This design was run with a modified .lib file in place of the original IHP SG13G2 PDK's. Gate delays, capacitances and power were changed (see the excerpt below), so these are not the results of the original IHP SG13G2. The PDK's .lef, .gds and wire RC files are unchanged.

--- config.mk ---
export PLATFORM = ihp-sg13g2
export DESIGN_NAME = show_frame_uart_tx_flat
export DESIGN_NICKNAME = d
export VERILOG_FILES = /design/src/rtl/show_frame_uart_tx_if.sv /design/src/rtl/show_frame_uart_tx.sv /design/src/flat_wrapper.sv
export SDC_FILE = /design/constraint.sdc
export NUM_CORES = 1
export LEC_CHECK = 0
export ABC_AREA = 1
export CELL_PAD_IN_SITES_DETAIL_PLACEMENT = 1
export CELL_PAD_IN_SITES_GLOBAL_PLACEMENT = 2
export CORE_MARGIN = 20
export CORE_UTILIZATION = 45
export DETAILED_ROUTE_END_ITERATION = 16
export DONT_BUFFER_PORTS = 1
export LIB_FILES = /design/modified/sg13g2_stdcell_typ_1p20V_25C.lib
export PLACE_DENSITY_LB_ADDON = 0.08
export SLEW_MARGIN = 10
export SYNTH_ARGS = -nofsm -noshare
export SYNTH_HDL_FRONTEND = slang
export SYNTH_SLANG_ARGS = --single-unit
export TNS_END_PERCENT = 10
--- constraint.sdc ---
create_clock -name clk -period 4.2 [get_ports clk]
set_clock_uncertainty 0.1 [all_clocks]
set_input_delay 0.84 -clock clk [delete_from_list [all_inputs] [get_ports clk]]
set_output_delay 0.84 -clock clk [all_outputs]
set_load 0.005 [all_outputs]
--- src/rtl/show_frame_uart_tx_if.sv ---
// ---------------------------------------------------------------------------
// show_frame_uart_tx_if
// Trace-frame offer channel between the processor top level and the UART
// frame serializer. The producer (master) offers a frame and cannot stall;
// the serializer (slave) reports whether it can take the frame this cycle.
//
// Signals:
//   frame_data  [127:0] frame payload, right-aligned (low frame_len bytes)
//   frame_len   [4:0]   number of bytes to send, 0..16 (larger values clamp)
//   frame_valid         frame offered this cycle
//   frame_ready         serializer is idle and will take an offered frame
// ---------------------------------------------------------------------------
interface show_frame_uart_tx_if;
    logic [127:0] frame_data;
    logic [4:0]   frame_len;
    logic         frame_valid;
    logic         frame_ready;

    modport master (
        output frame_data,
        output frame_len,
        output frame_valid,
        input  frame_ready
    );

    modport slave (
        input  frame_data,
        input  frame_len,
        input  frame_valid,
        output frame_ready
    );
endinterface

--- src/rtl/show_frame_uart_tx.sv ---
// ---------------------------------------------------------------------------
// show_frame_uart_tx
// Serializes 128-bit debug/trace frames onto a UART line, most-significant
// meaningful byte first, 8N1 framing (8E1 when SHOW_TX_PARITY_EN is defined,
// which inserts an even-parity bit between data bit 7 and the stop bit).
// Frames offered while a transmission is in progress are discarded and
// counted in a saturating counter; the producer is never stalled.
//
// Parameters:
//   CLKS_PER_BIT  clock cycles per UART bit (>= 2)
//   DROP_W        width of the dropped-frame counter
//
// Ports:
//   clk       clock
//   reset     asynchronous, active-high reset
//   frame     frame offer channel (show_frame_uart_tx_if.slave)
//   txd       registered UART serial output, idle high
//   busy      high while a frame is being transmitted
//   drop_cnt  saturating count of offered-but-rejected frames
// ---------------------------------------------------------------------------
module show_frame_uart_tx #(
    parameter int CLKS_PER_BIT = 868,
    parameter int DROP_W       = 16
) (
    input  logic                 clk,
    input  logic                 reset,
    show_frame_uart_tx_if.slave  frame,
    output logic                 txd,
    output logic                 busy,
    output logic [DROP_W-1:0]    drop_cnt
);

    localparam int BAUD_W = $clog2(CLKS_PER_BIT);

`ifdef SHOW_TX_PARITY_EN
    typedef enum logic [2:0] {IDLE, START, DATA, PARITY, STOP} state_t;
`else
    typedef enum logic [2:0] {IDLE, START, DATA, STOP} state_t;
`endif

    state_t              state, state_next;
    logic [BAUD_W-1:0]   baud_cnt;
    logic [2:0]          bit_idx;
    logic [4:0]          bytes_left;
    logic [127:0]        frame_q;
    logic                txd_q;
    logic [DROP_W-1:0]   drop_cnt_q;

    logic                ready;
    logic                bit_done;
    logic [4:0]          len_clamped;
    logic                start_frame;
    logic [3:0]          byte_sel;
    logic [7:0]          cur_byte;

    function automatic logic [DROP_W-1:0] sat_inc(input logic [DROP_W-1:0] v);
        return (&v) ? v : v + 1'b1;
    endfunction

    assign ready       = (state == IDLE);
    assign bit_done    = (baud_cnt == BAUD_W'(CLKS_PER_BIT - 1));
    assign len_clamped = (frame.frame_len > 5'd16) ? 5'd16 : frame.frame_len;
    assign start_frame = ready && frame.frame_valid && (len_clamped != 5'd0);

    // bytes_left counts down from L to 1; the byte on the wire is the one at
    // index bytes_left-1. A count of 16 wraps to index 15 in 4 bits.
    assign byte_sel = 4'(bytes_left - 5'd1);
    assign cur_byte = frame_q[{byte_sel, 3'b000} +: 8];

    always_ff @(posedge clk or posedge reset) begin
        if (reset) begin
            state <= IDLE;
        end else begin
            state <= state_next;
        end
    end

    always_comb begin
        state_next = state;
        case (state)
            IDLE:  if (start_frame) state_next = START;
            START: if (bit_done) state_next = DATA;
            DATA: begin
                if (bit_done && bit_idx == 3'd7) begin
`ifdef SHOW_TX_PARITY_EN
                    state_next = PARITY;
`else
                    state_next = STOP;
`endif
                end
            end
`ifdef SHOW_TX_PARITY_EN
            PARITY: if (bit_done) state_next = STOP;
`endif
            STOP: begin
                if (bit_done) state_next = (bytes_left > 5'd1) ? START : IDLE;
            end
            default: state_next = IDLE;
        endcase
    end

    // Payload is captured once at acceptance and needs no reset.
    always_ff @(posedge clk) begin
        if (start_frame) frame_q <= frame.frame_data;
    end

    // txd is loaded with the value of the upcoming bit at each bit boundary,
    // so the line changes exactly on the edge that ends the previous bit.
    always_ff @(posedge clk or posedge reset) begin
        if (reset) begin
            baud_cnt   <= '0;
            bit_idx    <= '0;
            bytes_left <= '0;
            txd_q      <= 1'b1;
            drop_cnt_q <= '0;
        end else begin
            if (frame.frame_valid && !ready) drop_cnt_q <= sat_inc(drop_cnt_q);

            if (state == IDLE) begin
                baud_cnt <= '0;
                bit_idx  <= '0;
                if (start_frame) begin
                    bytes_left <= len_clamped;
                    txd_q      <= 1'b0;
                end
            end else begin
                baud_cnt <= bit_done ? '0 : baud_cnt + 1'b1;
                if (bit_done) begin
                    case (state)
                        START: begin
                            bit_idx <= 3'd0;
                            txd_q   <= cur_byte[0];
                        end
                        DATA: begin
                            if (bit_idx == 3'd7) begin
`ifdef SHOW_TX_PARITY_EN
                                txd_q <= ^cur_byte;
`else
                                txd_q <= 1'b1;
`endif
                            end else begin
                                bit_idx <= bit_idx + 3'd1;
                                txd_q   <= cur_byte[bit_idx + 3'd1];
                            end
                        end
`ifdef SHOW_TX_PARITY_EN
                        PARITY: txd_q <= 1'b1;
`endif
                        STOP: begin
                            bytes_left <= bytes_left - 5'd1;
                            txd_q      <= (bytes_left > 5'd1) ? 1'b0 : 1'b1;
                        end
                        default: txd_q <= 1'b1;
                    endcase
                end
            end
        end
    end

    assign txd               = txd_q;
    assign busy              = !ready;
    assign frame.frame_ready = ready;
    assign drop_cnt          = drop_cnt_q;

endmodule

--- src/flat_wrapper.sv ---
// flat-port wrapper written by rule: the top's interface ports become plain ports
module show_frame_uart_tx_flat 
#(
    parameter int CLKS_PER_BIT = 868,
    parameter int DROP_W       = 16
)
  (clk, reset, txd, busy, drop_cnt, frame_frame_data, frame_frame_len, frame_frame_valid, frame_frame_ready);
  show_frame_uart_tx_if frame_i ();
  input  logic clk;
  input  logic reset;
  output logic txd;
  output logic busy;
  output logic [DROP_W-1:0] drop_cnt;
  input wire logic [$bits(frame_i.frame_data)-1:0] frame_frame_data;
  input wire logic [$bits(frame_i.frame_len)-1:0] frame_frame_len;
  input wire logic [$bits(frame_i.frame_valid)-1:0] frame_frame_valid;
  output wire logic [$bits(frame_i.frame_ready)-1:0] frame_frame_ready;
  assign frame_i.frame_data = frame_frame_data;
  assign frame_i.frame_len = frame_frame_len;
  assign frame_i.frame_valid = frame_frame_valid;
  assign frame_frame_ready = frame_i.frame_ready;
  show_frame_uart_tx #(.CLKS_PER_BIT(CLKS_PER_BIT), .DROP_W(DROP_W)) u_core (.clk(clk), .reset(reset), .frame(frame_i), .txd(txd), .busy(busy), .drop_cnt(drop_cnt));
endmodule
--- ihp-sg13g2_excerpts/config.mk ---
# Some lines of ihp-sg13g2/config.mk
# A value set with ?= is a default, which the design's own settings replace.
export DONT_USE_CELLS += \
sg13g2_lgcp_1 \
sg13g2_sighold \
sg13g2_slgcp_1 \
sg13g2_dfrbp_2
export MIN_ROUTING_LAYER    ?= Metal2
export MAX_ROUTING_LAYER    ?= Metal5
--- ihp-sg13g2_excerpts/tech.lef ---
# Some lines of ihp-sg13g2/lef/sg13g2_tech.lef
LAYER Metal1
  TYPE ROUTING ;
  DIRECTION HORIZONTAL ;
  PITCH 0.42 ;
  WIDTH 0.16 ;
END Metal1
LAYER Metal2
  TYPE ROUTING ;
  DIRECTION VERTICAL ;
  PITCH 0.48 ;
  WIDTH 0.20 ;
END Metal2
LAYER Metal3
  TYPE ROUTING ;
  DIRECTION HORIZONTAL ;
  PITCH 0.42 ;
  WIDTH 0.20 ;
END Metal3
LAYER Metal4
  TYPE ROUTING ;
  DIRECTION VERTICAL ;
  PITCH 0.48 ;
  WIDTH 0.20 ;
END Metal4
LAYER Metal5
  TYPE ROUTING ;
  DIRECTION HORIZONTAL ;
  PITCH 0.42 ;
  WIDTH 0.20 ;
END Metal5
# Some lines of ihp-sg13g2/lef/sg13g2_stdcell.lef
SITE CoreSite
  CLASS CORE ;
  SIZE 0.48 BY 3.78 ;
END CoreSite
--- ihp-sg13g2_excerpts/setRC.tcl ---
# Some lines of ihp-sg13g2/setRC.tcl
# Resistance in kohm and capacitance in pF, per um of wire. Final timing uses extracted values instead.
set_layer_rc -layer Metal2 -resistance 2.53519E-03 -capacitance 1.69121E-04
set_layer_rc -layer Metal3 -resistance 1.54329E-03 -capacitance 1.82832E-04
set_layer_rc -layer Metal4 -resistance 6.31424E-04 -capacitance 1.66454E-04
set_layer_rc -layer Metal5 -resistance 6.84051E-04 -capacitance 8.57431E-05
set_wire_rc -signal -resistance 2.07259E-03 -capacitance 1.73072E-04
set_wire_rc -clock -resistance 2.48603E-03 -capacitance 1.44812E-04
--- ihp-sg13g2_excerpts/modified/cells.lib ---
/* modified .lib: these are not the original PDK's values */
/* Excerpt of the modified library that the flow read. Cells: for some kinds of gate, the type with
   the most total area after synthesis of the first run. Some cells of the worst setup path after
   layout of the first run are included. Delay tables are given for some arcs of that path, cut to
   the rows and columns near its slews and loads. Further tables are examples, with their first few
   index points only. Everything else is left out. */
/* /design/modified/sg13g2_stdcell_typ_1p20V_25C.lib (modified) */
library (sg13g2_stdcell_typ_1p20V_25C) {
  delay_model : table_lookup;
  capacitive_load_unit (1,pf);
  leakage_power_unit : "1pW";
  time_unit : "1ns";
  voltage_unit : "1V";
  input_threshold_pct_fall : 50;
  input_threshold_pct_rise : 50;
  nom_voltage : 1.2;
  output_threshold_pct_fall : 50;
  output_threshold_pct_rise : 50;
  slew_lower_threshold_pct_fall : 20;
  slew_lower_threshold_pct_rise : 20;
  slew_upper_threshold_pct_fall : 80;
  slew_upper_threshold_pct_rise : 80;
  power_lut_template (POWER_7x7ds1) {
    variable_1 : input_transition_time;
    variable_2 : total_output_net_capacitance;
  }
  lu_table_template (TIMING_DELAY_7x7ds1) {
    variable_1 : input_net_transition;
    variable_2 : total_output_net_capacitance;
  }
  power_lut_template (passive_POWER_7x1ds1) {
    variable_1 : input_transition_time;
  }
  cell (sg13g2_a21oi_1) {
    area : 9.072;
    cell_leakage_power : 41.2117;
    pin (Y) {
      direction : "output";
      function : "!((A1*A2)+B1)";
      timing () {
        related_pin : "A1";
        timing_sense : negative_unate;
        timing_type : combinational;
        cell_rise (TIMING_DELAY_7x7ds1) {
          index_1 ("0.0186, 0.0966");
          index_2 ("0.001, 0.0234, 0.039");
          values ( \
            "0.0844384, 0.321665, 0.483725", \
            "0.130766, 0.380092, 0.542914" \
          );
        }
      }
    }
    pin (A1) {
      direction : "input";
      capacitance : 0.0029235;
    }
    pin (A2) {
      direction : "input";
      capacitance : 0.00295801;
    }
    pin (B1) {
      direction : "input";
      capacitance : 0.00279194;
    }
  }
  cell (sg13g2_and2_1) {
    area : 9.072;
    cell_leakage_power : 66.0528;
    pin (X) {
      direction : "output";
      function : "(A*B)";
      timing () {
        related_pin : "A";
        timing_sense : positive_unate;
        timing_type : combinational;
        cell_rise (TIMING_DELAY_7x7ds1) {
          index_1 ("0.0186, 0.0966, 0.174");
          index_2 ("0.001, 0.0234");
          values ( \
            "0.100772, 0.205325", \
            "0.149701, 0.255732", \
            "0.181809, 0.289096" \
          );
        }
      }
    }
    pin (A) {
      direction : "input";
      capacitance : 0.0031782;
    }
    pin (B) {
      direction : "input";
      capacitance : 0.00317015;
    }
  }
  cell (sg13g2_buf_1) {
    area : 7.2576;
    cell_leakage_power : 48.5395;
    pin (X) {
      direction : "output";
      function : "A";
      timing () {
        related_pin : "A";
        timing_sense : positive_unate;
        timing_type : combinational;
        cell_fall (TIMING_DELAY_7x7ds1) {
          index_1 ("0.3294, 0.6408");
          index_2 ("0.001, 0.0234, 0.039, 0.0648");
          values ( \
            "0.199088, 0.291884, 0.344328, 0.430813", \
            "0.253005, 0.355908, 0.408405, 0.494685" \
          );
        }
      }
    }
    pin (A) {
      direction : "input";
      capacitance : 0.00264817;
    }
  }
  cell (sg13g2_dfrbpq_1) {
    area : 48.9888;
    cell_leakage_power : 204.206;
    pin (Q) {
      direction : "output";
      function : "IQ";
      timing () {
        related_pin : "CLK";
        timing_sense : non_unate;
        timing_type : rising_edge;
        cell_rise (TIMING_DELAY_7x7ds1) {
          index_1 ("0.0186, 0.0966");
          index_2 ("0.0234, 0.039");
          values ( \
            "0.237065, 0.283413", \
            "0.277881, 0.324353" \
          );
        }
      }
    }
    pin (CLK) {
      direction : "input";
      capacitance : 0.00329592;
      internal_power () {
        rise_power (passive_POWER_7x1ds1) {
          index_1 ("0.0186, 0.0966");
          values ( \
            "0.013698, 0.013219" \
          );
        }
      }
    }
    pin (D) {
      direction : "input";
      capacitance : 0.00168935;
    }
    pin (RESET_B) {
      direction : "input";
      capacitance : 0.00605313;
    }
    ff (IQ,IQN) {
      clear : "RESET_B'";
      clocked_on : "CLK";
      next_state : "D";
    }
  }
  cell (sg13g2_inv_1) {
    area : 5.4432;
    cell_leakage_power : 29.6115;
    pin (Y) {
      direction : "output";
      function : "!(A)";
      timing () {
        related_pin : "A";
        timing_sense : negative_unate;
        timing_type : combinational;
        cell_rise (TIMING_DELAY_7x7ds1) {
          index_1 ("0.0186, 0.0966");
          index_2 ("0.001, 0.0234, 0.039");
          values ( \
            "0.0242663, 0.100178, 0.151202", \
            "0.0470034, 0.150307, 0.203364" \
          );
        }
      }
    }
    pin (A) {
      direction : "input";
      capacitance : 0.00289612;
    }
  }
  cell (sg13g2_mux2_1) {
    area : 18.144;
    cell_leakage_power : 96.0722;
    pin (X) {
      direction : "output";
      function : "(!S*A0)+(S*A1)";
      timing () {
        related_pin : "A0";
        timing_sense : positive_unate;
        timing_type : combinational;
        cell_rise (TIMING_DELAY_7x7ds1) {
          index_1 ("0.0186, 0.0966, 0.174");
          index_2 ("0.001, 0.0234, 0.039");
          values ( \
            "0.0979808, 0.185564, 0.240616", \
            "0.142025, 0.230021, 0.285192", \
            "0.171996, 0.2611, 0.316449" \
          );
        }
      }
      internal_power () {
        related_pin : "S";
        rise_power (POWER_7x7ds1) {
          index_1 ("0.0186, 0.0966, 0.174");
          index_2 ("0.001, 0.0234, 0.039");
          values ( \
            "0.0087137, 0.00907908, 0.00910548", \
            "0.00862601, 0.00897286, 0.00902892", \
            "0.00859606, 0.00887494, 0.00893408" \
          );
        }
      }
    }
    pin (A0) {
      direction : "input";
      capacitance : 0.00367033;
    }
    pin (A1) {
      direction : "input";
      capacitance : 0.00380769;
    }
    pin (S) {
      direction : "input";
      capacitance : 0.00666641;
    }
  }
  cell (sg13g2_nand2_1) {
    area : 7.2576;
    cell_leakage_power : 38.9979;
    pin (Y) {
      direction : "output";
      function : "!(A*B)";
      timing () {
        related_pin : "B";
        timing_sense : negative_unate;
        timing_type : combinational;
        cell_fall (TIMING_DELAY_7x7ds1) {
          index_1 ("0.0186, 0.0966");
          index_2 ("0.001, 0.0234");
          values ( \
            "0.0459298, 0.167909", \
            "0.0781997, 0.216229" \
          );
        }
      }
      internal_power () {
        related_pin : "B";
        rise_power (POWER_7x7ds1) {
          index_1 ("0.0186, 0.0966");
          index_2 ("0.001, 0.0234");
          values ( \
            "0.00170715, 0.00183627", \
            "0.00157364, 0.00171714" \
          );
        }
      }
    }
    pin (A) {
      direction : "input";
      capacitance : 0.00291479;
    }
    pin (B) {
      direction : "input";
      capacitance : 0.0030079;
    }
  }
  cell (sg13g2_nand3_1) {
    area : 9.072;
    pin (Y) {
      direction : "output";
      function : "!(A*B*C)";
      timing () {
        related_pin : "A";
        timing_sense : negative_unate;
        timing_type : combinational;
        cell_rise (TIMING_DELAY_7x7ds1) {
          index_1 ("0.174, 0.3294");
          index_2 ("0.001, 0.0234");
          values ( \
            "0.0799657, 0.218145", \
            "0.100174, 0.287863" \
          );
        }
        cell_fall (TIMING_DELAY_7x7ds1) {
          index_1 ("0.174, 0.3294, 0.6408");
          index_2 ("0.0234, 0.039");
          values ( \
            "0.330551, 0.455584", \
            "0.407681, 0.545122", \
            "0.526213, 0.690713" \
          );
        }
      }
    }
    pin (A) {
      direction : "input";
      capacitance : 0.00290857;
    }
    pin (B) {
      direction : "input";
      capacitance : 0.00303958;
    }
    pin (C) {
      direction : "input";
      capacitance : 0.00300896;
    }
  }
  cell (sg13g2_nand4_1) {
    area : 10.8864;
    pin (Y) {
      direction : "output";
      function : "!(A*B*C*D)";
      timing () {
        related_pin : "A";
        timing_sense : negative_unate;
        timing_type : combinational;
        cell_fall (TIMING_DELAY_7x7ds1) {
          index_1 ("0.174, 0.3294, 0.6408");
          index_2 ("0.001, 0.0234");
          values ( \
            "0.133231, 0.396596", \
            "0.167765, 0.475299", \
            "0.218361, 0.600459" \
          );
        }
      }
    }
    pin (A) {
      direction : "input";
      capacitance : 0.00289974;
    }
    pin (B) {
      direction : "input";
      capacitance : 0.00304044;
    }
    pin (C) {
      direction : "input";
      capacitance : 0.00305936;
    }
    pin (D) {
      direction : "input";
      capacitance : 0.00302933;
    }
  }
  cell (sg13g2_nor2_1) {
    area : 7.2576;
    cell_leakage_power : 40.6325;
    pin (Y) {
      direction : "output";
      function : "!(A+B)";
    }
    pin (A) {
      direction : "input";
      capacitance : 0.00291905;
    }
    pin (B) {
      direction : "input";
      capacitance : 0.0028023;
    }
  }
  cell (sg13g2_nor3_2) {
    area : 16.3296;
    pin (Y) {
      direction : "output";
      function : "!(A+B+C)";
      timing () {
        related_pin : "C";
        timing_sense : negative_unate;
        timing_type : combinational;
        cell_rise (TIMING_DELAY_7x7ds1) {
          index_1 ("0.0186, 0.0966, 0.174, 0.3294, 0.6408");
          index_2 ("0.001, 0.0468");
          values ( \
            "0.0601873, 0.329584", \
            "0.0903856, 0.367691", \
            "0.108928, 0.407482", \
            "0.134404, 0.48465", \
            "0.17122, 0.61088" \
          );
        }
      }
    }
    pin (A) {
      direction : "input";
      capacitance : 0.0055293;
    }
    pin (B) {
      direction : "input";
      capacitance : 0.00552173;
    }
    pin (C) {
      direction : "input";
      capacitance : 0.00534898;
    }
  }
  cell (sg13g2_o21ai_1) {
    area : 9.072;
    cell_leakage_power : 73.4512;
    pin (Y) {
      direction : "output";
      function : "!((A1+A2)*B1)";
      timing () {
        related_pin : "A1";
        timing_sense : negative_unate;
        timing_type : combinational;
        cell_rise (TIMING_DELAY_7x7ds1) {
          index_1 ("0.0186, 0.0966, 0.174");
          index_2 ("0.001, 0.0234, 0.039");
          values ( \
            "0.119646, 0.400292, 0.592461", \
            "0.170673, 0.458297, 0.650973", \
            "0.203852, 0.507939, 0.70132" \
          );
        }
      }
    }
    pin (A1) {
      direction : "input";
      capacitance : 0.00380985;
    }
    pin (A2) {
      direction : "input";
      capacitance : 0.00377488;
    }
    pin (B1) {
      direction : "input";
      capacitance : 0.00362688;
    }
  }
  cell (sg13g2_tiehi) {
    area : 7.2576;
    cell_leakage_power : 28.4524;
    pin (L_HI) {
      direction : "output";
      function : "1";
    }
  }
  cell (sg13g2_xnor2_1) {
    area : 14.5152;
    cell_leakage_power : 68.1684;
    pin (Y) {
      direction : "output";
      function : "!(A^B)";
      timing () {
        related_pin : "A";
        timing_sense : non_unate;
        timing_type : combinational;
        cell_rise (TIMING_DELAY_7x7ds1) {
          index_1 ("0.0186, 0.0966, 0.174");
          index_2 ("0.001, 0.0234");
          values ( \
            "0.0756106, 0.259117", \
            "0.113894, 0.30383", \
            "0.137676, 0.34245" \
          );
        }
      }
    }
    pin (A) {
      direction : "input";
      capacitance : 0.00567801;
    }
    pin (B) {
      direction : "input";
      capacitance : 0.00513919;
    }
  }
}
(results with the modified .lib)
-- After elaboration in Yosys (flattened, before gate mapping)
Cells that the tools add are included.
- add/subtract/negate cells: 4
- multiply operators: 0
- div/mod/pow operators: 0
- $lt $le $gt $ge: 3
- equal/unequal tests: 10
- shift-type cells: 1
- muxes and demuxes: 25
- bitwise gates (word level): 1
- reductions and logical operators: 16
- operators with widths (operator ; number):
    $shiftx 128x8->8 ; 1
    $mux 5 ; 5
    $mux 3 ; 7
    $mux 10 ; 2
    $add 16x1->16 const B ; 1
    $reduce_and 16->1 ; 1
    $pmux 3 s4 ; 1
    $add 10x1->10 const B ; 1
    $eq 10x10->1 const B ; 1
    $mux 1 ; 7
    $eq 3x2->1 const B ; 2
    $ne 2x1->1 const B ; 3
    $pmux 3 s2 ; 1
    $reduce_and 3->1 ; 2
    $gt 5x1->1 const B ; 1
    $gt 5x5->1 const B ; 1
    $reduce_bool 5->1 ; 1
    $sub 5x1->5 const B ; 1
    $logic_and 1x1->1 ; 4
    $lt 3x4->1 const B ; 1
    $reduce_and 2->1 ; 2
    $reduce_and 4->1 ; 1
    $reduce_bool 2->1 ; 2
    $add 3x1->3 const B ; 1
    10 further kinds ; 10
- register bits after elaboration: 166
- bits in latches: 0
- bits in writable memories: 0
- bits in read-only memories: 0
- input port bits: 136
- output and inout port bits: 19
- logic and storage cells: 67
- memories kept: 0

-- Depth between registers and ports, before layout
Gate-level depths: netlist of the first run.
- word-level depth: 8
- depth in mapped cells: 19
- depth with buffers taken out: 16

-- Worst setup path after synthesis of the first run
Ideal clock, no wire load.
- kind: input -> register
- start point: input port frame_frame_len[3]
- end point: register u_core.bytes_left[0]
- library setup time: 0.160 ns
- arrival: 2.342 ns
- required time: 3.940 ns
- path slack: 1.598 ns
- stages: 11
- path buffers: 2
- path through: nor4_1 > nand2_1 > nand2_1 > buf_2 > inv_1 > a21oi_1 > inv_1 > nand2_1 > buf_1 > a221oi_1 > a21oi_1
- longest elaborated chain between the ends: 6
- elaborated cells between the ends (all ways): 8
- those cells by class: 1 x order compare; 1 x eq/ne; 3 x mux; 3 x reduce/logical
- RTL lines (element ; RTL line ; text):
    start: declaration ; flat_wrapper.sv:15 ; input wire logic [$bits(frame_i.frame_len)-1:0] frame_frame_len;
    $gt 5x5->1 ; show_frame_uart_tx.sv:62 ; assign len_clamped = (frame.frame_len > 5'd16) ? 5'd16 : frame.frame_len;
    $mux 5 (*) ; show_frame_uart_tx.sv:62 ;
    $reduce_bool 5->1 ; show_frame_uart_tx.sv:63 ; assign start_frame = ready && frame.frame_valid && (len_clamped != 5'd0);
    $logic_and 1x1->1 ; show_frame_uart_tx.sv:63 ;
    $ne 2x2->1 (no source line) ; n/a ;
    $reduce_and 3->1 (no source line) ; n/a ;
    end signal: assignment ; show_frame_uart_tx.sv:123 ; bytes_left <= len_clamped;
    end signal: assignment ; show_frame_uart_tx.sv:150 ; bytes_left <= bytes_left - 5'd1;
    end: declaration ; show_frame_uart_tx.sv:44 ; logic [4:0] bytes_left;
Mark *: on every way between the ends. The rest lies on a longest branch, timed or not. The select of a mux whose other input is x is not followed.
A chain may end at the register's enable or synchronous reset.

-- Worst setup path in the final report of the first run
- start point: register u_core.drop_cnt_q[0] (netlist: u_core.drop_cnt[0])
- end point: register u_core.drop_cnt_q[0] (netlist: u_core.drop_cnt[0])
- longest elaborated chain between the ends: 3
- elaborated cells between the ends (all ways): 4
- those cells by class: 1 x add/sub; 1 x bitwise; 2 x reduce/logical
- RTL lines (element ; RTL line ; text):
    start: declaration ; show_frame_uart_tx.sv:47 ; logic [DROP_W-1:0] drop_cnt_q;
    start signal: assignment ; show_frame_uart_tx.sv:117 ; if (frame.frame_valid && !ready) drop_cnt_q <= sat_inc(drop_cnt_q);
    parallel branches: the longest is 3 deep, another holds $add 16x1->16 ; n/a ;
Several ways; the timed one is not identified.

-- Use of the excerpt's cells after synthesis of the first run
- instances and area (library cell ; number ; area of all instances (sq um)):
    dfrbpq_1 ; 165 ; 8083.2
    mux2_1 ; 124 ; 2249.9
    nand2_1 ; 178 ; 1291.9
    nand3_1 ; 57 ; 517.1
    nor2_1 ; 56 ; 406.4
    inv_1 ; 50 ; 272.2
    o21ai_1 ; 28 ; 254.0
    buf_1 ; 30 ; 217.7
    nand4_1 ; 18 ; 196.0
    a21oi_1 ; 18 ; 163.3
    xnor2_1 ; 8 ; 116.1
    nor3_2 ; 3 ; 49.0
    and2_1 ; 1 ; 9.1
    tiehi ; 1 ; 7.3
    other types (12) ; 75 ; 779.7
    all cells ; 812 ; 14612.7

-- Worst setup path after layout of the first run, arc by arc
With extracted wires. A load is pins plus wire; the timer also models wire resistance, so a delay can differ from the table's value at that load.
- kind: register -> register
- clock arrival at the launching flip-flop: 0.6352 ns
- arc by arc (library cell ; arc ; edge in and out ; wire delay to the input (ns) ; input transition (ns) ; load capacitance (pF) ; cell delay (ns)):
    dfrbpq_1 ; CLK->Q ; rise->rise ; 0.0000 ; 0.0413 ; 0.0359 ; 0.2859
    nand2_2 ; A->Y ; rise->fall ; 0.0003 ; 0.1613 ; 0.0184 ; 0.1471
    nor3_2 ; C->Y ; fall->rise ; 0.0002 ; 0.1135 ; 0.0284 ; 0.2632
    nand4_1 ; A->Y ; rise->fall ; 0.0003 ; 0.2760 ; 0.0165 ; 0.3580
    nor3_2 ; C->Y ; fall->rise ; 0.0002 ; 0.3191 ; 0.0260 ; 0.3221
    nand4_1 ; A->Y ; rise->fall ; 0.0004 ; 0.2970 ; 0.0194 ; 0.4054
    nor3_2 ; C->Y ; fall->rise ; 0.0002 ; 0.3623 ; 0.0149 ; 0.2473
    nand3_1 ; A->Y ; rise->fall ; 0.0002 ; 0.2177 ; 0.0296 ; 0.4027
    buf_1 ; A->X ; fall->fall ; 0.0005 ; 0.3621 ; 0.0382 ; 0.3479
    nand3_1 ; A->Y ; fall->rise ; 0.0005 ; 0.1886 ; 0.0050 ; 0.1076
    nand2_1 ; B->Y ; rise->fall ; 0.0000 ; 0.0908 ; 0.0028 ; 0.0868
- arrival: 3.6121 ns
- required time: 4.6071 ns
- path slack: 0.9950 ns

(results with the modified .lib)
==> impl_metrics.csv, run 1 <==
group,metric,value,unit
hold_path,holdCritStartpoint,"u_core.baud_cnt[0]",
floorplanning,die_area,48490,µm²
detailed_routing,routed_via_density,5.893,
cts,postCtsHoldBufs,0,
finish,syn2layout_area_growth,17.13,%
synthesis,synth_area_per_cell,18.00,µm²
timing,fin_crit_sh,76.31,%
global_route,gr-usage-metal4,0.08222,%
global_route,use_metal3,14.31,%
global_route,vias_in_the_first_global_route,6655,
floorplanning,std_cell_rows,46,
pwr,p_sw,0.0006954,W
setup_path,regToRegEndpoint,"u_core.drop_cnt[0]",
synthesis,syn-cell-area,14610,µm²
setup_path,critical_path_arrival,3610,ps
finish,finish.net_count,1139,
synthesis,synth.lib_cells_used.distinct,26,
timing,setup-violations-final,0,
pwr,totalPowerFinal,0.004945,W
synthesis,ys.flop_type,"sg13g2_dfrbpq_1",
floorplanning,die_w,220.2,µm
synthesis,post_synthesis_cell_count,812,
pwr,p_seq_share,56.0,%
cts,cts_post_setup_buffers_inserted,0,
floorplanning,io_pins,155,
cts,cts.root.buffer_cell,"sg13g2_buf_8",
setup_path,path_max_fanout,8,
detailed_routing,firstDrtPassIters,4,
cts,cts_max_level,5,
synthesis,yosys.cell_count.top_type,"sg13g2_nand2_1",
synthesis,synth_top_area_cell,"sg13g2_dfrbpq_1",
setup_path,timing.reg2reg.worst_path_depth,10,
global_route,grt_antenna_before_repair,0,
timing,f_max,312.0,MHz
setup_path,critical_path.reg2reg.startpoint,"u_core.drop_cnt[0]",
cts,clock-sinks,165,
detailed_routing,routedLengthmetal2,17560,µm
floorplanning,floorplan.die.height,220.2,µm
floorplanning,design.core.area,31300,µm²
cts,post_cts_resized,0,
setup_path,timing.critical_path.from_type,"flop",
synthesis,synth_top_cell_area_share,55.32,%
pwr,power_density,288.9,nW/µm²
setup_path,launch_point_of_the_worst_path,"u_core.drop_cnt[0]",
detailed_routing,route.metal3.wl,14460,µm
global_route,grt_pass1_wl,49260,µm
pwr,comb_power_share,2.5,%
detailed_routing,detail_route.wirelength,32410,µm
synthesis,synthTopCellsByArea,"sg13g2_dfrbpq_1 55%, sg13g2_mux2_1 15%, sg13g2_nand2_1 8.8%, sg13g2_nand3_1 3.5%, sg13g2_nor2_1 2.8%",
job,drv.max_cap_violation_count,0,
placement,hpwl_after_detailed_placement,26020,µm
timing,slew_viol_final,0,
finish,fillCellCount,2006,
finish,register_area,8083,µm²
detailed_routing,routed_wire_length_per_instance,32.21,µm
placement,number_of_port_buffers,0,
timing,min_period,3205,ps
outcome,outcome,"finished, violations left",
global_route,global_route_layer_with_the_greatest_usage,"Metal2",
global_route,global_route.usage.total,9.042,%
cts,tritoncts,"built",
detailed_routing,drt_drc_violations_left,0,
pwr,p_sw_share,14.06,%
outcome,violations,"fanout limit",
pwr,share_clk_of_total_power,41.6,%
pwr,peakVddDrop,0.003105,V
hold_path,worst_hold_path.endpoint,"u_core.baud_cnt[0]",
detailed_routing,routed-wl-metal4,376,µm
global_route,global_route.overflow_total,0,
timing,final-hold-violation-count,0,
cts,clkLatencyLatePin,640,ps
detailed_routing,num_vias,5928,
hold_path,hold-path-cell-count,1,
setup_path,cp_data_required_time,4610,ps
hold_path,min_path_type,"flop to flop",
finish,antenna-diode-count,0,
timing,max_slew_headroom,81.52,%
timing,setup-tns-final,0,ps
cts,clock_tree.buffer_depth,3,
synthesis,synth.ff_latch_count,165,
timing,worstMarginPinSlew,463.5,ps
finish,drive_gt1_share,6.064,%
global_route,use_metal2,22.71,%
timing,final.hold.worst_slack,205.4,ps
synthesis,synth_commonest_cells,"178 x sg13g2_nand2_1, 165 x sg13g2_dfrbpq_1, 124 x sg13g2_mux2_1",
timing,rsz0062_at_grt,"no",
cts,cts.clk_slew.worst_paths,40,ps
placement,gp_routability_congestion,0.5477,
detailed_routing,drt_iter0_drc,189,
floorplanning,effective_utilization_at_floorplan,46.69,%
floorplanning,num_tap_cells,0,
global_route,grt_max_degree,17,
pwr,leakagePower,426.2,nW
timing,fanout_violations,1,
pwr,cell_internal_pwr,0.004249,W
finish,multi_input_comb_area,5875,µm²
setup_path,timing_worst_setup_path_type,"flop to flop",
synthesis,share_of_synthesized_area_occupied_by_flip_flops_and_latches,55.32,%
setup_path,setup.worst_path.end_class,"flop",
setup_path,r2r_setup_slack,1000,ps
detailed_routing,antenna_violating_nets_post_route,0,
synthesis,ys_warn_count,1,
cts,cts-buffers-inserted,49,
## how the worst max path moves through the flow
| stage | endpoint | slack (ps) | depth (start not counted) |
|---|---|---|---|
| floorplan | u_core.bytes_left[0] | 1600 | 11 |
| global placement | u_core.frame_q[2] | 830 | 7 |
| detailed placement | u_core.frame_q[50] | 830 | 7 |
| CTS | u_core.drop_cnt[0] | 970 | 10 |
| global route | u_core.drop_cnt[5] | 600 | 10 |
| finish | u_core.drop_cnt[0] | 1000 | 10 |
## worst max-delay path, stage by stage (launching register included)
cell	delay [ps]
sg13g2_dfrbpq_1	290
sg13g2_nand2_2	150
sg13g2_nor3_2	260
sg13g2_nand4_1	360
sg13g2_nor3_2	320
sg13g2_nand4_1	410
sg13g2_nor3_2	250
sg13g2_nand3_1	400
sg13g2_buf_1	350
sg13g2_nand3_1	110
sg13g2_nand2_1	90
## per-stage QoR
stage | worst slack [ps] | util [%] | std cells | cell area, µm²
after floorplan | 1598 | - | 939 | 15530
after global placement | 832.8 | 49.74 | 952 | 15570
after detailed placement | 827.2 | 49.74 | 952 | 15570
after CTS | 972.1 | 54.69 | 1006 | 17120
after global routing | 600.8 | 54.69 | 1006 | 17120
final | 995.0 | 54.69 | 1006 | 17120
## sequential cells by signal (all words and copies together), names as in the netlist
| signal | count |
|---|---|
| u_core.baud_cnt | 10 |
| u_core.bit_idx | 3 |
| u_core.bytes_left | 5 |
| u_core.drop_cnt | 16 |
| u_core.frame_q | 128 |
| u_core.state | 2 |
| u_core.txd | 1 |
## per-layer routing
layer	vias to the layer above	share of wire [%]
Metal3	73	45
Metal5	-	0.028
Metal1	3104	-
Metal4	2	1.2
Metal2	2749	54
## cell usage in the layout, fill, tap and decap left out, types with 28 or more instances in the layout
cell type        instances
sg13g2_buf_1            55
sg13g2_buf_8            33
sg13g2_dfrbpq_1        165
sg13g2_inv_1            50
sg13g2_mux2_1          124
sg13g2_nand2_1         178
sg13g2_nand3_1          57
sg13g2_nor2_1           56
sg13g2_o21ai_1          28
sg13g2_tiehi           128
## cells by family (layout without fill, tap and decap cells)
logic type / after synthesis / count (layout) / synth area share, %
AO/OA/AOI/OAI: 60 / 60 / 3.945
flip-flops: 165 / 165 / 55.32
buffers and inverters: 93 / 160 / 4.433
AND/OR/NAND/NOR: 358 / 358 / 19.77
multiplexers: 124 / 124 / 15.40
other: 1 / 128 / 0.04967
XOR/XNOR: 11 / 11 / 1.093
## power groups by stage
stage                     clock network [W]  logic (W)  registers (W)
after floorplan                           0   0.000100        0.00278
after global placement                    0   0.000112        0.00280
after detailed placement                  0   0.000119        0.00280
after CTS                           0.00208   0.000120        0.00277
after global routing                0.00215   0.000139        0.00277
final                               0.00206   0.000122        0.00277
## final cells by class
class                           count  share of cell area [%]
Clock buffer                       54                   9.052
Inverter                           50                   1.590
Multi-Input combinational cell    553                   34.32
Sequential cell                   165                   47.22
Tie cell                          128                   5.427
Timing Repair Buffer               56                   2.385
Power figures use the tool's default switching activity.
==> run 2: changes to the inputs <==
--- a/config.mk
+++ b/config.mk
@@ -5,11 +5,11 @@
 export SDC_FILE = /design/constraint.sdc
 export NUM_CORES = 1
 export LEC_CHECK = 0
-export ABC_AREA = 1
+export ABC_AREA = 0
 export CELL_PAD_IN_SITES_DETAIL_PLACEMENT = 1
 export CELL_PAD_IN_SITES_GLOBAL_PLACEMENT = 2
 export CORE_MARGIN = 20
-export CORE_UTILIZATION = 45
+export CORE_UTILIZATION = 39
 export DETAILED_ROUTE_END_ITERATION = 16
 export DONT_BUFFER_PORTS = 1
 export LIB_FILES = /design/modified/sg13g2_stdcell_typ_1p20V_25C.lib
==> constraint.sdc (replaced) <==
create_clock -name clk -period 2.7 [get_ports clk]
set_clock_uncertainty 0.1 [all_clocks]
set_input_delay 0.54 -clock clk [delete_from_list [all_inputs] [get_ports clk]]
set_output_delay 0.54 -clock clk [all_outputs]
set_load 0.005 [all_outputs]
(results with the modified .lib)
==> impl_metrics.csv, run 2 <==
group,metric,value,unit
finish,finish.net_count,1220,
pwr,p_seq_share,54.2,%
cts,cts-buffers-inserted,49,
timing,fin_crit_sh,93.86,%
setup_path,path_max_fanout,6,
pwr,cell_internal_pwr,0.006860,W
setup_path,setup.worst_path.end_class,"flop",
finish,largest_reg_flops,128,
floorplanning,effective_utilization_at_floorplan,40.33,%
synthesis,synth_area_per_cell,20.38,µm²
finish,final_core_util,53.44,%
placement,number_of_port_buffers,0,
pwr,p_sw,0.001214,W
cts,tritoncts,"built",
finish,register_area,8085,µm²
pwr,peakVddDrop,0.006131,V
detailed_routing,routed_wire_length_per_instance,33.25,µm
floorplanning,die_area,55300,µm²
pwr,power_density,410.2,nW/µm²
synthesis,synth_top_area_cell,"sg13g2_dfrbpq_1",
floorplanning,io_pins,155,
finish,leading_cell_types_in_the_layout_fill_and_taps_excluded,"164 x sg13g2_dfrbpq_1, 134 x sg13g2_mux2_1, 128 x sg13g2_dlygate4sd3_1, 128 x sg13g2_tiehi, 67 x sg13g2_buf_1",
global_route,vias_in_the_first_global_route,7126,
synthesis,synthTopCellsByArea,"sg13g2_dfrbpq_1 54%, sg13g2_mux2_1 16%, sg13g2_o21ai_1 3.5%, sg13g2_nand2_1 2.2%, sg13g2_a221oi_1 1.9%",
timing,f_max,394.6,MHz
timing,rsz0062_at_grt,"no",
placement,gp_routability_congestion,0.5293,
setup_path,r2r_setup_slack,170,ps
floorplanning,die_w,235.2,µm
timing,slew_viol_final,0,
setup_path,critical_path_arrival,2900,ps
cts,clkLatencyLatePin,640,ps
setup_path,timing.critical_path.from_type,"flop",
hold_path,min_path_type,"input pin to flop",
timing,final-hold-violation-count,0,
pwr,leakagePower,536.3,nW
synthesis,yosys.cell_count.top_type,"sg13g2_dfrbpq_1",
finish,antenna-diode-count,0,
global_route,grt_pass1_wl,54480,µm
detailed_routing,detail_route.wirelength,36140,µm
finish,drive_gt1_share,9.384,%
finish,largest_register,"u_core.frame_q",
timing,fanout_violations,1,
timing,setup-tns-final,0,ps
synthesis,synth.lib_cells_used.distinct,44,
floorplanning,std_cell_rows,50,
cts,cts_max_level,5,
synthesis,ys.flop_type,"sg13g2_dfrbpq_1",
detailed_routing,drt_drc_violations_left,0,
global_route,global_route.usage.total,8.732,%
outcome,outcome,"finished, violations left",
timing,setup-violations-final,0,
synthesis,syn-cell-area,14850,µm²
synthesis,post_synthesis_cell_count,729,
placement,hpwl_after_detailed_placement,27660,µm
cts,cts.clk_slew.worst_paths,50,ps
global_route,grt_max_degree,17,
floorplanning,num_tap_cells,0,
synthesis,ys_warn_count,1,
pwr,totalPowerFinal,0.008075,W
outcome,violations,"fanout limit",
finish,syn2layout_area_growth,32.50,%
detailed_routing,firstDrtPassIters,5,
floorplanning,design.core.area,36830,µm²
timing,worstMarginPinSlew,516.5,ps
detailed_routing,routed_via_density,5.812,
timing,min_period,2534,ps
synthesis,synth_commonest_cells,"165 x sg13g2_dfrbpq_1, 134 x sg13g2_mux2_1, 58 x sg13g2_o21ai_1",
detailed_routing,num_vias,6318,
pwr,p_sw_share,15.04,%
detailed_routing,drt_iter0_drc,253,
finish,final_common_cell,"sg13g2_dfrbpq_1",
synthesis,share_of_synthesized_area_occupied_by_flip_flops_and_latches,54.42,%
global_route,grt_antenna_before_repair,0,
floorplanning,floorplan.die.height,235.2,µm
cts,cts_post_setup_buffers_inserted,0,
setup_path,timing_worst_setup_path_type,"flop to flop",
cts,clock_tree.buffer_depth,3,
detailed_routing,antenna_violating_nets_post_route,0,
timing,max_slew_headroom,79.40,%
synthesis,synth.ff_latch_count,165,
pwr,comb_power_share,6.1,%
synthesis,synth_top_cell_area_share,54.42,%
cts,cts.root.buffer_cell,"sg13g2_buf_8",
setup_path,cp_data_required_time,3060,ps
finish,summed_area_of_non_filler_cells_in_the_final_layout,19680,µm²
global_route,global_route.overflow_total,0,
finish,fillCellCount,2274,
finish,multi_input_comb_area,5969,µm²
pwr,share_clk_of_total_power,39.7,%
timing,final.hold.worst_slack,78.93,ps
cts,clock-sinks,165,
placement,post_dp_cell_area,16010,µm²
job,drv.max_cap_violation_count,0,
==> run 2: changes by cell type in the layout (fill, tap and decap cells not counted), sizes merged, moves of 14 or more <==
cell / previous run / this run
dlygate4sd3: 0 / 128
nand2b: 11 / 29
a221oi: 2 / 19
inv: 50 / 28
buf: 110 / 150
o21ai: 28 / 58
nor2: 57 / 40
nand3: 57 / 22
nand4: 18 / 4
nand2: 180 / 46
==> run 2: power groups by stage <==
stage               combinational, W  clock, W  sequential [W]
floorplan                   0.000271         0         0.00439
global placement            0.000324         0         0.00443
detailed placement          0.000331         0         0.00443
CTS                         0.000484   0.00324         0.00438
global route                0.000533   0.00335         0.00439
finish                      0.000491   0.00321         0.00438
==> run 2: layer usage <==
metal / track usage, % / up-vias / routed length [µm]
Metal1: - / 3292 / -
Metal2: 21.43 / 2955 / 19160
Metal3: 14.25 / 71 / 16440
Metal4: 0 / 0 / 533
Metal5: 0 / - / 0
==> run 2: cells by family after synthesis <==
group           count (synthesis)  synth area share [%]
mux                           135                 16.62
xor+xnor                       26                 2.541
compound gates                128                 9.010
simple gates                  199                 11.93
buf+inv                        75                 5.423
flops                         165                 54.42
other cells                     1               0.04886
==> run 2: final cells by class <==
type	count	share of cell area [%]
tie cells	128	4.720
clock buffers	54	7.872
flip-flops and latches	165	41.08
multi-input cells	488	30.33
repair buffers	224	15.18
inverters	28	0.8204
==> run 2: timing repair <==
item | 4_1_cts | 5_1_grt
hold buffers | 128 | 0
hold endpoints to repair | 128 | 0
endpoints found under the setup margin | 0 | 1
resized for setup | 0 | 5
==> run 2: worst paths after layout <==
path | depth (start not counted) | to | start
max in group asynchronous | 3 | u_core.drop_cnt[2] | reset
hold reg to reg | 1 | u_core.baud_cnt[0] | u_core.baud_cnt[0]
setup reg to reg | 9 | u_core.txd | u_core.bytes_left[0]
setup / recovery | 9 | u_core.txd | u_core.bytes_left[0]
hold / removal | 2 | u_core.bytes_left[4] | frame_frame_len[4]
min in group asynchronous | 1 | u_core.baud_cnt[4] | reset
==> run 2: per-stage QoR <==
step                      setup slack [ps]  instances
after floorplan                      545.3        856
after global placement               193.3        905
after detailed placement             212.0        905
after CTS                            172.0       1087
after global routing                 3.825       1087
final                                165.9       1087
==> run 2: critical path: stages (launching register included) <==
cell	delay [ps]
sg13g2_dfrbpq_1	270
sg13g2_buf_1	200
sg13g2_nor3_2	270
sg13g2_buf_1	320
sg13g2_nand2_1	130
sg13g2_o21ai_1	110
sg13g2_a221oi_1	210
sg13g2_a221oi_1	360
sg13g2_nor4_1	140
sg13g2_a221oi_1	260
==> run 3: changes to the inputs <==
--- a/config.mk
+++ b/config.mk
@@ -8,12 +8,12 @@
 export ABC_AREA = 0
 export CELL_PAD_IN_SITES_DETAIL_PLACEMENT = 1
 export CELL_PAD_IN_SITES_GLOBAL_PLACEMENT = 2
-export CORE_MARGIN = 20
 export CORE_UTILIZATION = 39
 export DETAILED_ROUTE_END_ITERATION = 16
 export DONT_BUFFER_PORTS = 1
 export LIB_FILES = /design/modified/sg13g2_stdcell_typ_1p20V_25C.lib
 export PLACE_DENSITY_LB_ADDON = 0.08
+export RECOVER_POWER = 100
 export SLEW_MARGIN = 10
 export SYNTH_ARGS = -nofsm -noshare
 export SYNTH_HDL_FRONTEND = slang
(results with the modified .lib)
==> impl_metrics.csv, run 3 (same netlist as run 2, synthesis figures left out) <==
group,metric,value,unit
placement,hpwl_after_detailed_placement,27830,µm
finish,antenna-diode-count,0,
global_route,grt_pass1_wl,53370,µm
setup_path,setup.worst_path.end_class,"flop",
floorplanning,std_cell_rows,51,
timing,max_slew_headroom,80.72,%
setup_path,critical_path_arrival,2890,ps
floorplanning,die_area,52970,µm²
cts,cts-buffers-inserted,49,
timing,timing.final.ws_setup,176.3,ps
outcome,outcome,"finished, violations left",
cts,cts.root.buffer_cell,"sg13g2_buf_8",
setup_path,timing.critical_path.from_type,"flop",
pwr,p_seq_share,54.2,%
cts,tritoncts,"built",
pwr,leakagePower,558.2,nW
setup_path,cp_data_required_time,3060,ps
detailed_routing,routed_wire_length_per_instance,32.60,µm
pwr,power_density,409.7,nW/µm²
finish,largest_reg_flops,128,
timing,setup-violations-final,0,
setup_path,timing_worst_setup_path_type,"flop to flop",
detailed_routing,detail_route.wirelength,35470,µm
floorplanning,effective_utilization_at_floorplan,39.54,%
global_route,grt_antenna_before_repair,0,
finish,finish.net_count,1221,
cts,cts_max_level,5,
finish,final_common_cell,"sg13g2_dfrbpq_1",
floorplanning,num_tap_cells,0,
cts,clock-sinks,165,
detailed_routing,drt_drc_violations_left,0,
timing,min_period,2524,ps
placement,number_of_port_buffers,0,
global_route,global_route.overflow_total,0,
cts,clock_tree.buffer_depth,3,
global_route,vias_in_the_first_global_route,7086,
pwr,totalPowerFinal,0.008069,W
outcome,violations,"fanout limit",
detailed_routing,antenna_violating_nets_post_route,0,
finish,largest_register,"u_core.frame_q",
job,drv.max_cap_violation_count,0,
timing,final.hold.worst_slack,151.0,ps
timing,fanout_violations,1,
floorplanning,design.core.area,37570,µm²
finish,final_core_util,52.42,%
global_route,global_route.usage.total,8.963,%
finish,drive_gt1_share,9.835,%
timing,final-hold-violation-count,0,
floorplanning,die_w,230.2,µm
hold_path,min_path_type,"input pin to flop",
setup_path,path_max_fanout,8,
cts,cts.clk_slew.worst_paths,40,ps
pwr,peakVddDrop,0.009339,V
timing,worstMarginPinSlew,483.6,ps
placement,gp_routability_congestion,0.5286,
pwr,share_clk_of_total_power,39.6,%
timing,slew_viol_final,0,
detailed_routing,firstDrtPassIters,4,
finish,leading_cell_types_in_the_layout_fill_and_taps_excluded,"164 x sg13g2_dfrbpq_1, 134 x sg13g2_mux2_1, 128 x sg13g2_dlygate4sd3_1, 128 x sg13g2_tiehi, 63 x sg13g2_buf_1",
placement,pre_cts_slack,22.47,ps
detailed_routing,num_vias,6242,
floorplanning,io_pins,155,
timing,f_max,396.3,MHz
pwr,comb_power_share,6.2,%
detailed_routing,routed_via_density,5.737,
pwr,p_sw_share,14.93,%
pwr,cell_internal_pwr,0.006864,W
timing,rsz0062_at_grt,"yes",
timing,fin_crit_sh,93.47,%
cts,clkLatencyLatePin,630,ps
floorplanning,floorplan.die.height,230.2,µm
finish,syn2layout_area_growth,32.59,%
global_route,grt_max_degree,17,
pwr,p_sw,0.001204,W
detailed_routing,drt_iter0_drc,312,
run 3: path summary, 6_finish.rpt:
path	slack (ps)	cells after the start	startpoint	to
worst max-delay path	180	9	u_core.bytes_left[1]	u_core.txd
worst min-delay path	150	3	frame_frame_valid	u_core.drop_cnt[0]
worst max register to register	180	9	u_core.bytes_left[1]	u_core.txd
worst min register to register	230	1	u_core.baud_cnt[0]	u_core.baud_cnt[0]
max in group asynchronous	1640	3	reset	u_core.baud_cnt[6]
min in group asynchronous	160	1	reset	u_core.baud_cnt[4]
run 3: power by group through the flow:
stage	clock network, W	logic [W]	registers, W
after floorplan	0	0.000271	0.00439
after global placement	0	0.000335	0.00442
after detailed placement	0	0.000341	0.00443
after CTS	0.00324	0.000494	0.00438
after global routing	0.00335	0.000543	0.00439
final	0.00320	0.000497	0.00438
run 3: per-stage QoR:
stage               TNS, ps  cells  area, µm²
global route         -35.90   1088      19700
floorplan                 0    856      15780
CTS                       0   1088      19700
detailed placement        0    906      16060
finish                    0   1088      19700
global placement          0    906      16060
run 3: layout make-up:
cell class	instances	area (µm²)
fill	2342	17870
clock buffer	54	1550
inverter	28	166.9
multi-input combinational	488	5975
tie	128	929.0
sequential	165	8085
timing repair buffer	225	2990
run 3: critical path: stages, from the launching register on:
cell and delay, ps:
sg13g2_dfrbpq_1 220, sg13g2_buf_8 150, sg13g2_nor2_2 250, sg13g2_buf_2 330, sg13g2_and2_1 220, sg13g2_a22oi_1 180, sg13g2_nand2b_1 160, sg13g2_a221oi_1 360
sg13g2_nor4_2 150, sg13g2_a221oi_1 240
run 3: repair_timing:
item                                    in CTS  in global routing
gates cloned                                 0                  0
gates resized for setup                      1                  8
setup buffers                                0                  0
hold buffers                               128                  0
pin swaps                                    0                  5
endpoints found under the hold margin      128                  0
endpoints found under the setup margin       1                  2
run 3: metal layers:
metal	up-vias	wire length (µm)	track usage, %
Metal1	3295	-	-
Metal2	2899	19690	22.28
Metal3	48	15510	14.33
Metal4	0	265	0
Metal5	-	0	0
